--- src/rtl/alu_result_fifo.sv ---
// alu_result_fifo: show-ahead FIFO buffering ALU {status, result} pairs with a valid/ready output.
// Ports: i_clk/i_reset (sync, active-high); i_result/i_status/i_valid push side with o_ready (not full);
// o_result/o_status/o_valid head entry popped by i_ready; o_level entry count; o_drop_cnt refused pushes;
// o_flag_cnt accepted nonzero-status pushes, present only when ALU_RESULT_FIFO_FLAG_CNT_EN is defined.
module alu_result_fifo #(
    parameter int M     = 4,
    parameter int DEPTH = 4,
    parameter int CNT_W = 8
) (
    input  logic                     i_clk,
    input  logic                     i_reset,
    input  logic [M-1:0]             i_result,
    input  logic [3:0]               i_status,
    input  logic                     i_valid,
    output logic                     o_ready,
    output logic [M-1:0]             o_result,
    output logic [3:0]               o_status,
    output logic                     o_valid,
    input  logic                     i_ready,
    output logic [$clog2(DEPTH):0]   o_level,
`ifdef ALU_RESULT_FIFO_FLAG_CNT_EN
    output logic [CNT_W-1:0]         o_flag_cnt,
`endif
    output logic [CNT_W-1:0]         o_drop_cnt
);
    localparam int AW = $clog2(DEPTH);
    localparam int LW = AW + 1;

    logic [M+3:0]  mem [DEPTH];
    logic [M+3:0]  head;
    logic [AW-1:0] rd_ptr, wr_ptr, rd_nxt;
    logic [LW-1:0] level, level_nxt;
    logic          push, pop;

    assign o_valid   = level != '0;
    assign o_ready   = level != LW'(DEPTH);
    assign push      = i_valid && o_ready;
    assign pop       = o_valid && i_ready;
    assign rd_nxt    = pop ? rd_ptr + AW'(1) : rd_ptr;
    assign level_nxt = level + LW'(push) - LW'(pop);
    assign {o_status, o_result} = head;
    assign o_level   = level;

    always_ff @(posedge i_clk)
        if (push) mem[wr_ptr] <= {i_status, i_result};

    // Head is registered so it holds the last popped entry while empty; when the
    // next head slot is being written this cycle, take the incoming data directly.
    always_ff @(posedge i_clk) begin
        if (i_reset) begin
            rd_ptr     <= '0;
            wr_ptr     <= '0;
            level      <= '0;
            head       <= '0;
            o_drop_cnt <= '0;
        end else begin
            rd_ptr <= rd_nxt;
            level  <= level_nxt;
            if (push) wr_ptr <= wr_ptr + AW'(1);
            if (level_nxt != '0)
                head <= (push && rd_nxt == wr_ptr) ? {i_status, i_result} : mem[rd_nxt];
            if (i_valid && !o_ready && o_drop_cnt != '1)
                o_drop_cnt <= o_drop_cnt + CNT_W'(1);
        end
    end

`ifdef ALU_RESULT_FIFO_FLAG_CNT_EN
    always_ff @(posedge i_clk) begin
        if (i_reset)
            o_flag_cnt <= '0;
        else if (push && i_status != 4'd0 && o_flag_cnt != '1)
            o_flag_cnt <= o_flag_cnt + CNT_W'(1);
    end
`endif
endmodule

--- config.mk ---
export PLATFORM = asap7
export DESIGN_NAME = alu_result_fifo
export DESIGN_NICKNAME = d
export VERILOG_FILES = /design/src/rtl/alu_result_fifo.sv
export SDC_FILE = /design/constraint.sdc
export NUM_CORES = 1
export LEC_CHECK = 0
export BUFFER_PORTS_ARGS = -buffer_cell BUFx2_ASAP7_75t_R
export CORE_ASPECT_RATIO = 2
export CORE_UTILIZATION = 59
export CORNER = WC
export CTS_CLUSTER_DIAMETER = 8
export DETAILED_ROUTE_END_ITERATION = 10
export PLACE_DENSITY_LB_ADDON = 0.25
export SLEW_MARGIN = 0
export SYNTH_ARGS = -nofsm -noshare
export SYNTH_HDL_FRONTEND = slang
export SYNTH_SLANG_ARGS = --single-unit
export TNS_END_PERCENT = 30
--- constraint.sdc ---
# times in ps, capacitances in fF
create_clock -name i_clk -period 650 [get_ports i_clk]
set_input_delay 65 -clock i_clk [delete_from_list [all_inputs] [get_ports i_clk]]
set_output_delay 65 -clock i_clk [all_outputs]
set_load 0.5 [all_outputs]
# After elaboration in Yosys (flattened, before gate mapping)
# Memories as Yosys holds them, arrays and structs flattened. A register that Yosys moved wholly into a read port is not among the register bits.
# Cells that the tools add are included.
# word_totals
ram_bits,32
input_bits,12
mem_count,1
reg_bits,15
# classes
n_eq_ne,2
reduce_logical,7
n_mux,3
n_addsub,5
# mem_list
name,words,word_bits,read_ports,rd_clocked_by_memory_dff,write_ports,line,text
mem,4,8,1,1,1,29,logic [M+3:0] mem [DEPTH];
# op_table
cell,count
adder 8 x 1 -> 8 bit (second input constant),1
inequality test 8 bit (second input constant),1
nonzero test 3 bit,2
adder 2 x 1 -> 2 bit (second input constant),2
logical AND 1 bit,4
adder 3 x 1 -> 3 bit,1
inequality test 3 bit (second input constant),1
subtractor 3 x 1 -> 3 bit,1
two-way mux 1 bit,2
two-way mux 2 bit,1
logical NOT 1 bit,1

# Logic depth before layout (Yosys ltp)
# Gate-level depths: netlist of run 1.
# logic_depth
depth_word,5
ltp_mapped,11
mapped_depth_nobuf,11

# Worst setup path before layout of run 1
# No wires, ideal clock.
# synth_timing
path_type,register to register
startpoint,reg level[2] (netlist: o_level[2])
endpoint,reg head[0] (read register of mem)
t_arrival_ps,543.6
required_time_ps,619.6
setup_time_ps,30.4
path_slack_ps,76.0
period_less_slack_ps,574.0
path_stages_with_launch,12
n_path_buf,0
cell_sequence,DFFHQNx1 AND3x2 INVx4 NAND2x1 AO21x1 FAx1 XNOR2x2 XNOR2x2 AND2x2 AO21x1 AO21x1 OAI22x1
# synth_lines
element,line,text
from (decl),32,"logic [LW-1:0] level, level_nxt;"
from (signal assigned),58,level <= level_nxt;
nonzero test 3 bit (*),35,assign o_valid = level != '0;
via o_valid,18,"output logic o_valid,"
logical AND 1 bit (*),38,assign pop = o_valid && i_ready;
subtractor 3 x 1 -> 3 bit,40,assign level_nxt = level + LW'(push) - LW'(pop);
nonzero test 3 bit,60,if (level_nxt != '0)
to (decl),30,logic [M+3:0] head;
# The timed path passes the listed nets; every way through them passes the cells marked *.
# A chain may end at the register's enable or synchronous reset.

# Final worst setup path of run 1
# layout_timing
startpoint,reg level[1] (netlist: o_level[1])
endpoint,reg head[4] (read register of mem)
# layout_via
elab_chain_len,5
# layout_lines
element,line,text
inequality test 3 bit,36,assign o_ready = level != LW'(DEPTH);
logical AND 1 bit,37,assign push = i_valid && o_ready;
adder 3 x 1 -> 3 bit,40,
subtractor 3 x 1 -> 3 bit,40,
nonzero test 3 bit,60,
# Several ways; a longest one is shown, not always the timed one.

==> results of run 1 <==
==> stage by stage <==
stage / setup slack (ps) / hold slack, ps / power (W)
floorplan: 76.03 / 74.45 / 0.0003201
global placement: 57.97 / 76.92 / 0.0003409
detailed placement: 48.70 / 77.31 / 0.0003428
CTS: 42.23 / 11.64 / 0.0003805
global route: 25.33 / 9.737 / 0.0003926
finish: 42.42 / 12.23 / 0.0003796
==> state kept, by name, indices dropped and copies added, names as in the netlist <==
name and flops:
mem 32, rd_ptr 2, o_drop_cnt 8, head 8, o_level 3, wr_ptr 2
==> worst max path at each step <==
stage	depth (start not counted)	start	slack [ps]	end
after detailed placement	11	o_level[1]	49	head[4]
after global placement	11	o_level[1]	58	head[5]
after global routing	11	o_level[1]	25	head[1]
after CTS	11	o_level[1]	42	head[4]
after floorplan	11	o_level[2]	76	head[0]
final	11	o_level[1]	42	head[4]
==> Yosys cell counts (all sizes together) <==
master | count | share of area [%]
OAI22 | 8 | 3.0
NOR3 | 1 | 0.41
AND2 | 10 | 2.2
FA | 1 | 0.52
DFFHQN | 55 | 41
XOR2 | 1 | 0.41
XNOR2 | 8 | 3.3
OA31 | 1 | 0.56
OR4 | 1 | 0.26
AO211 | 9 | 5.3
AND3 | 7 | 1.6
AO21 | 52 | 12
BUF | 14 | 3.3
NAND2 | 7 | 1.6
NAND3 | 1 | 0.41
OAI21 | 4 | 1.2
AOI21 | 1 | 0.30
OR3 | 5 | 1.1
AOI211 | 1 | 0.44
OA211 | 10 | 3.0
OA21 | 17 | 4.4
OR2 | 4 | 0.89
INV | 36 | 4.1
AND4 | 2 | 0.52
NOR2 | 40 | 9.0
==> placed cells by master (no fill, tap or decap), types with 9 or more instances in the layout <==
cell      instances
DFFHQNx1         55
AO21x1           52
NOR2x1           39
INVx1            35
BUFx2            35
OA21x2           17
AND2x2           10
OA211x2          10
AO211x2           9
==> power groups by stage <==
stage	logic (W)	clock network, W	registers, W
after floorplan	0.000159	0	0.000161
after global placement	0.000178	0	0.000163
after detailed placement	0.000179	0	0.000163
after CTS	0.000180	0.0000407	0.000160
after global routing	0.000189	0.0000426	0.000161
final	0.000180	0.0000402	0.000159
==> logic make-up (layout without fill, tap and decap cells) <==
kind of cell	after synthesis	count (layout)	share of synthesized area, %
DFF	55	55	40.74
xor gates and xnor gates	9	9	3.667
and+or+nand+nor	78	78	18.00
buffers and inverters	50	78	7.370
adders and majority gates	1	1	0.5185
AOI/OAI and AO/OA	103	103	29.70
==> metal layers <==
| metal | GRT usage (%) | vias to the layer above | routed length (um) |
|---|---|---|---|
| M1 | - | 1041 | - |
| M2 | 14.43 | 1369 | 230 |
| M3 | 20.55 | 83 | 395 |
| M4 | 2.991 | 21 | 43 |
| M5 | 2.901 | 0 | 19 |
| M6 | 0 | 0 | 0 |
| M7 | 0 | - | 0 |
==> layout make-up <==
type                       instances  area, um2
timing repair buffer              34      2.479
clock buffer                       8     0.8165
sequential                        55      16.04
tap                               84      2.449
inverter                          36      1.618
fill                             352      21.08
multi-input combinational        191      20.43
==> run metrics, run 1 <==
initial drt markers 34; Max Freq 1646 MHz; Cells after DPL 400; drt pass-1 iters 2; DP HPWL 510.1 um; CTS tree built; crit path launch type flop; crit path DAT 669 ps; crit path cell chain AND3x2, INVx4, NAND2x1, AO21x1, FAx1, XNOR2x2, XNOR2x2, AND2x2, AO21x1, AO21x1, OAI22x1; postcts setup bufs 0; Distinct cells, synth 30; Tightest Hold Check Type in -> reg; Max-Cap Viols 0; yosys warns 1; hold worst-path end o_drop_cnt[7]; Syn-to-layout area delta 11.33%; cts bufs inserted 5; hold_sp i_reset; post-synthesis sequential area ratio 40.74%; Slew Viols, Final 0; final setup violating endpoints 0; post-cts resize count 0; Total Die Area 105.4 um2; gp weighted congestion 0.5261; vias per cell 6.162; sequential power share 42.0%; Root Buffer BUFx4; Sum Neg Setup Slack 0 ps; CP max-delay cell DFFHQNx1; Clk pwr share 10.6%; fin cells 408; Rel. slew slack 24.46%; # rows 42; clock transition at the registers of the reported paths 43 ps; Most common cell on crit path AO21x1; Mapped Nets 309; PortBufs 32; Finished Core Util 67.52%; global route overflow 0; Post-Syn Instances 296; post-route ant nets 0; Worst Reg-to-Reg Cells 11; crit-path max cell delay 121 ps; largest net degree at the start of global routing 20; # hold bufs at CTS 0; core area 64.91 um2; status complete, no violations; DIE WIDTH 7.775 um; worst r2r dst head[4]; internal power 0.0002543 W; Power Density 8662 mW/mm2; Hold Vio Cnt, Final 0; CP Capture Type flop; Leakage 478.0 nW; unrepaired setup endpoints after global routing false; WL/cell 1.689 um; post-place instance area 43.01 um2; period utilization 93.47%; DRC violations left 0; Hold Path Depth 2; peak supply drop 0.005635 V; num ports 33; Mapped Area 39.37 um2; crit path time final 607.6 ps; Sw Pwr 0.0001249 W; switching share of total power 32.89%; antenna cells 0; crit-path max FO 8; Crit path required time 711 ps; Die Y 13.55 um; crit path buf inv count 1; share of cells above drive strength 1 32.41%; vias in the first global route 2488; final WL 689 um; vias 2514; CTS Buffer Depth 2; Sink Count 55; combinational share of power 47.4%; clock skew 6.150 ps; Initial Util 60.65%; # H-tree levels 2; post-route cell area 43.83 um2; first-pass GRT wire length 1.120 mm; global-route usage over all layers 8.542%; Nets 336; Reg2Reg Launch Point o_level[1]; synthesized area per cell 0.1330 um2; worst setup path category reg -> reg; count of state elements after synthesis 55; worst skew pair latency 86 ps; r2r setup slk 42 ps; Slew @ Worst Pin 241.7 ps; CP top delay family compound AO/OA/AOI/OAI gates
Note: power is estimated with default switching activity, not from simulation.
==> run 2: changes to the inputs <==
==> constraint.sdc (replaced) <==
# times in ps, capacitances in fF
create_clock -name i_clk -period 650 [get_ports i_clk]
set_input_delay 32.5 -clock i_clk [delete_from_list [all_inputs] [get_ports i_clk]]
set_output_delay 32.5 -clock i_clk [all_outputs]
set_load 0.5 [all_outputs]
==> run metrics, run 2 (same netlist as run 1, synthesis figures left out) <==
crit-path max FO 8 (unchanged); Root Buffer BUFx4 (unchanged); Die Y 13.55 um (unchanged); first-pass GRT wire length 1.132 mm (was 1.120 mm); Hold Path Depth 3 (was 2); initial drt markers 39 (was 34); cts bufs inserted 5 (unchanged); global-route usage over all layers 8.625% (was 8.542%); Leakage 486.4 nW (was 478.0 nW); largest net degree at the start of global routing 20 (unchanged); CTS Buffer Depth 2 (unchanged); vias per cell 6.110 (was 6.162); crit-path max cell delay 121 ps (about the same); Worst Reg-to-Reg Cells 11 (unchanged); worst r2r dst head[4] (unchanged); largest reg by FF count mem (unchanged); gp weighted congestion 0.5261 (unchanged); crit path cell chain AND3x2, INVx4, NAND2x1, AO21x1, FAx1, XNOR2x2, XNOR2x2, AND2x2, AO21x1, AO21x1, OAI22x1 (unchanged); vias in the first global route 2552 (was 2488); WL/cell 1.664 um (was 1.689 um); Sink Count 55 (unchanged); num ports 33 (unchanged); register area 16.04 um2 (unchanged); Max Freq 1644 MHz (was 1646 MHz); Slew @ Worst Pin 242.0 ps (was 241.7 ps); CP max-delay cell DFFHQNx1 (unchanged); fillers 351 (was 352); unrepaired setup endpoints after global routing false (unchanged); Sum Neg Setup Slack 0 ps (unchanged); fin cells 417 (was 408); period utilization 93.56% (was 93.47%); DP HPWL 510.1 um (unchanged); core area 64.91 um2 (unchanged); Hold Vio Cnt, Final 0 (unchanged); # hold bufs at CTS 9 (was 0); vias 2548 (was 2514); Power Density 8546 mW/mm2 (was 8662 mW/mm2); Tightest Hold Check Type in -> reg (unchanged); PortBufs 32 (unchanged); Initial Util 60.65% (unchanged); Syn-to-layout area delta 13.00% (was 11.33%); DIE WIDTH 7.775 um (unchanged); worst setup path category reg -> reg (unchanged); CTS tree built (unchanged); postcts setup bufs 0 (unchanged); worst skew pair latency 86 ps (about the same); global route overflow 0 (unchanged); r2r setup slk 42 ps (about the same); Slew Viols, Final 0 (unchanged); # rows 42 (unchanged); Crit path required time 711 ps (about the same); drt pass-1 iters 2 (unchanged); crit path launch type flop (unchanged); post-route ant nets 0 (unchanged); most frequent cells in the layout 55 x DFFHQNx1, 52 x AO21x1, 44 x BUFx2 (was 55 x DFFHQNx1, 52 x AO21x1, 39 x NOR2x1); Reg2Reg Launch Point o_level[1] (unchanged); area used by multi-input combinational logic 20.43 um2 (unchanged); clock skew 6.264 ps (was 6.150 ps); biggest regs mem: 32 flops, head: 8 flops, o_drop_cnt: 8 flops (unchanged); Rel. slew slack 24.39% (was 24.46%); number of flip-flops in the largest register 32 (unchanged); Nets 345 (was 336); final WL 694 um (was 689 um); Cells after DPL 400 (unchanged); antenna cells 0 (unchanged); status complete, no violations (unchanged); clock transition at the registers of the reported paths 43 ps (about the same); post-cts resize count 0 (unchanged); crit path DAT 669 ps (about the same); peak supply drop 0.005637 V (was 0.005635 V); CP Capture Type flop (unchanged); Most common cell on crit path AO21x1 (unchanged); # H-tree levels 2 (unchanged); Max-Cap Viols 0 (unchanged); hold_sp i_reset (unchanged); hold worst-path end o_drop_cnt[7] (unchanged); share of cells above drive strength 1 34.23% (was 32.41%); DRC violations left 0 (unchanged); final setup violating endpoints 0 (unchanged); most common cell after layout, fill and taps aside DFFHQNx1 (unchanged); crit path time final 608.1 ps (was 607.6 ps); Total Die Area 105.4 um2 (unchanged)
[run 2: final cells by class]
class | count | area share, %
clock buffer | 8 | 1.835
inverter | 36 | 3.638
tap | 84 | 5.506
timing repair buffer | 43 | 7.047
sequential | 55 | 36.05
multi-input combinational | 191 | 45.92
[run 2: critical path: cells and delay by family, from the launching register on]
kind            cells  cell delay, ps
fa+ha+maj           1              33
compound gates      4             170
flops               1             121
simple gates        3             134
buf+inv             1              15
xor+xnor            2             107
[run 2: worst max-delay path by stage]
stage	startpoint	endpoint
finish	o_level[1]	head[4]
global route	o_level[1]	head[3]
CTS	o_level[1]	head[4]
detailed placement	o_level[1]	head[4]
global placement	o_level[1]	head[5]
floorplan	o_level[2]	head[0]
[run 2: per-stage QoR]
stage	utilization (%)	total power [W]	worst slack, ps	cell area (um2)	hold WS [ps]
2_1_floorplan	-	0.0003201	76.03	39.37	45.22
3_3_place_gp	66.26	0.0003409	57.97	43.01	76.92
3_5_place_dp	66.26	0.0003428	48.70	43.01	77.31
4_1_cts	68.53	0.0003812	42.23	44.48	1.376
5_1_grt	68.53	0.0003932	25.11	44.48	1.428
6_report	68.53	0.0003802	41.87	44.48	2.608
[run 2: routing by layer]
metal / wire [um] / part of all wire (%) / GRT usage, % / vias up
M3: 400 / 58 / 20.85 / 87
M4: 41 / 5.9 / 2.870 / 23
M1: - / - / - / 1059
M2: 230 / 33 / 14.43 / 1379
M5: 21 / 3.0 / 3.100 / 0
M6: 0 / 0 / 0 / 0
M7: 0 / 0 / 0 / -
[run 2: report_power, final]
group          switching (W)  total [W]  leakage [nW]  internal, W
sequential         0.0000235   0.000159           161     0.000136
clock              0.0000236  0.0000400          13.0    0.0000165
combinational      0.0000778   0.000181           313     0.000103
==> run 3: changes to the inputs <==
- CORE_UTILIZATION: 59 -> 60
- CTS_BUF_LIST: not set -> BUFx8_ASAP7_75t_R
==> run metrics, run 3 (same netlist as run 1, synthesis figures left out) <==
Syn-to-layout area delta 12.67% (was 13.00%); Most common cell on crit path AO21x1 (unchanged); global-route usage over all layers 7.998% (was 8.625%); Leakage 488.8 nW (was 486.4 nW); r2r setup slk 34 ps (was 42 ps); Sink Count 55 (unchanged); combinational share of power 46.1% (was 47.5%); postcts setup bufs 0 (unchanged); Initial Util 61.22% (was 60.65%); share of cells above drive strength 1 32.52% (was 34.23%); CP max-delay cell DFFHQNx1 (unchanged); Crit path required time 694 ps (was 711 ps); Tightest Hold Check Type in -> reg (unchanged); Sum Neg Setup Slack 0 ps (unchanged); post-cts resize count 0 (unchanged); num ports 33 (unchanged); PortBufs 32 (unchanged); crit-path max FO 8 (unchanged); Power Density 8803 mW/mm2 (was 8546 mW/mm2); largest net degree at the start of global routing 20 (unchanged); DIE WIDTH 7.727 um (was 7.775 um); period utilization 94.72% (was 93.56%); global route overflow 0 (unchanged); hold worst-path end mem[0][0] (was o_drop_cnt[7]); vias in the first global route 2457 (was 2552); clock transition at the registers of the reported paths 30 ps (was 43 ps); crit path cell chain AND3x2, INVx4, NAND2x1, AO21x1, FAx1, XNOR2x2, XNOR2x2, AND2x2, AO21x1, AO21x1, OAI22x1 (unchanged); post-route cell area 44.35 um2 (was 44.48 um2); antenna cells 0 (unchanged); Total Die Area 104.0 um2 (was 105.4 um2); clock skew 4.558 ps (was 6.264 ps); cts bufs inserted 5 (unchanged); Reg2Reg Launch Point o_level[1] (unchanged); # hold bufs at CTS 1 (was 9); Max Freq 1624 MHz (was 1644 MHz); Max-Cap Viols 0 (unchanged); post-place instance area 43.01 um2 (unchanged); worst r2r dst head[3] (was head[4]); status complete, no violations (unchanged); CP Capture Type flop (unchanged); # rows 42 (unchanged); vias 2525 (was 2548); crit path DAT 660 ps (was 669 ps); crit path time final 615.7 ps (was 608.1 ps); first-pass GRT wire length 1.096 mm (was 1.132 mm); crit path launch type flop (unchanged); number of flip-flops in the largest register 32 (unchanged); largest reg by FF count mem (unchanged); Hold Path Depth 2 (was 3); CTS tree built (unchanged); Rel. slew slack 30.07% (was 24.39%); Nets 338 (was 345); peak supply drop 0.006310 V (was 0.005637 V); Hold Vio Cnt, Final 0 (unchanged); initial drt markers 57 (was 39); core area 64.30 um2 (was 64.91 um2); switching share of total power 32.20% (was 32.84%); Worst Reg-to-Reg Cells 11 (unchanged); Fin Hold WS 1.817 ps (was 2.608 ps); WL/cell 1.563 um (was 1.664 um); Die Y 13.45 um (was 13.55 um); internal power 0.0002642 W (was 0.0002548 W); hold_sp i_result[0] (was i_reset); Slew Viols, Final 0 (unchanged); # H-tree levels 2 (unchanged); Root Buffer BUFx8 (was BUFx4); worst skew pair latency 71 ps (was 86 ps); final setup violating endpoints 0 (unchanged); Sw Pwr 0.0001257 W (was 0.0001249 W); post-route ant nets 0 (unchanged); Slew @ Worst Pin 223.8 ps (was 242.0 ps); DRC violations left 0 (unchanged); crit-path max cell delay 117 ps (was 121 ps); drt pass-1 iters 2 (unchanged); sequential power share 40.9% (was 41.9%); gp weighted congestion 0.4999 (was 0.5261); biggest regs mem: 32 flops, head: 8 flops, o_drop_cnt: 8 flops (unchanged); most frequent cells in the layout 55 x DFFHQNx1, 52 x AO21x1, 39 x NOR2x1 (was 55 x DFFHQNx1, 52 x AO21x1, 44 x BUFx2); worst setup path category reg -> reg (unchanged); vias per cell 6.159 (was 6.110); unrepaired setup endpoints after global routing false (unchanged); most common cell after layout, fill and taps aside DFFHQNx1 (unchanged); CTS Buffer Depth 2 (unchanged); crit path buf inv count 1 (unchanged); CP top delay family compound AO/OA/AOI/OAI gates (unchanged); Clk pwr share 13.0% (was 10.5%); final WL 641 um (was 694 um); DP HPWL 471.5 um (was 510.1 um)
run 3: power groups by stage:
stage | clock [W] | combinational, W | sequential, W
floorplan | 0 | 0.000159 | 0.000161
global placement | 0 | 0.000177 | 0.000162
detailed placement | 0 | 0.000179 | 0.000163
CTS | 0.0000512 | 0.000180 | 0.000160
global route | 0.0000533 | 0.000189 | 0.000162
finish | 0.0000508 | 0.000180 | 0.000160
run 3: layer usage:
layer  wire, um  vias up  track usage, %
M1            -     1045               -
M2          236     1355           16.29
M3          334       99           17.14
M4           44       26           2.255
M5           25        0           3.011
M6            0        0               0
M7            0        -               0
run 3: worst max-delay path by stage:
| stage | from | endpoint | slack, ps | depth (start not counted) |
|---|---|---|---|---|
| 2_1_floorplan | o_level[2] | head[0] | 76 | 11 |
| 4_1_cts | o_level[1] | head[2] | 36 | 11 |
| 3_5_place_dp | o_level[1] | head[4] | 45 | 11 |
| 6_report | o_level[1] | head[3] | 34 | 11 |
| 5_1_grt | o_level[1] | head[3] | 15 | 11 |
| 3_3_place_gp | o_level[1] | head[2] | 60 | 11 |
run 3: area by class of cell:
class,count,area (um2)
clock buffer,6,1.050
multi-input combinational,191,20.43
timing repair buffer,36,2.624
sequential,55,16.04
inverter,36,1.618
fill,348,19.95
tap,84,2.449
clock inverter,2,0.1458
run 3: worst reg2reg max path: stages (launching register included):
cell and delay [ps]:
DFFHQNx1 117, AND3x2 69, INVx4 17, NAND2x1 36
AO21x1 45, FAx1 34, XNOR2x2 52, XNOR2x2 59
AND2x2 36, AO21x1 56, AO21x1 46, OAI22x1 23
run 3: per-stage QoR:
stage | util [%] | setup WS, ps | std cells | total power, W
after floorplan | - | 76.03 | 296 | 0.0003201
after CTS | 68.87 | 36.35 | 409 | 0.0003914
after global routing | 68.98 | 14.57 | 410 | 0.0004044
after global placement | 66.89 | 60.21 | 400 | 0.0003387
after detailed placement | 66.89 | 44.86 | 400 | 0.0003419
final | 68.98 | 34.30 | 410 | 0.0003904
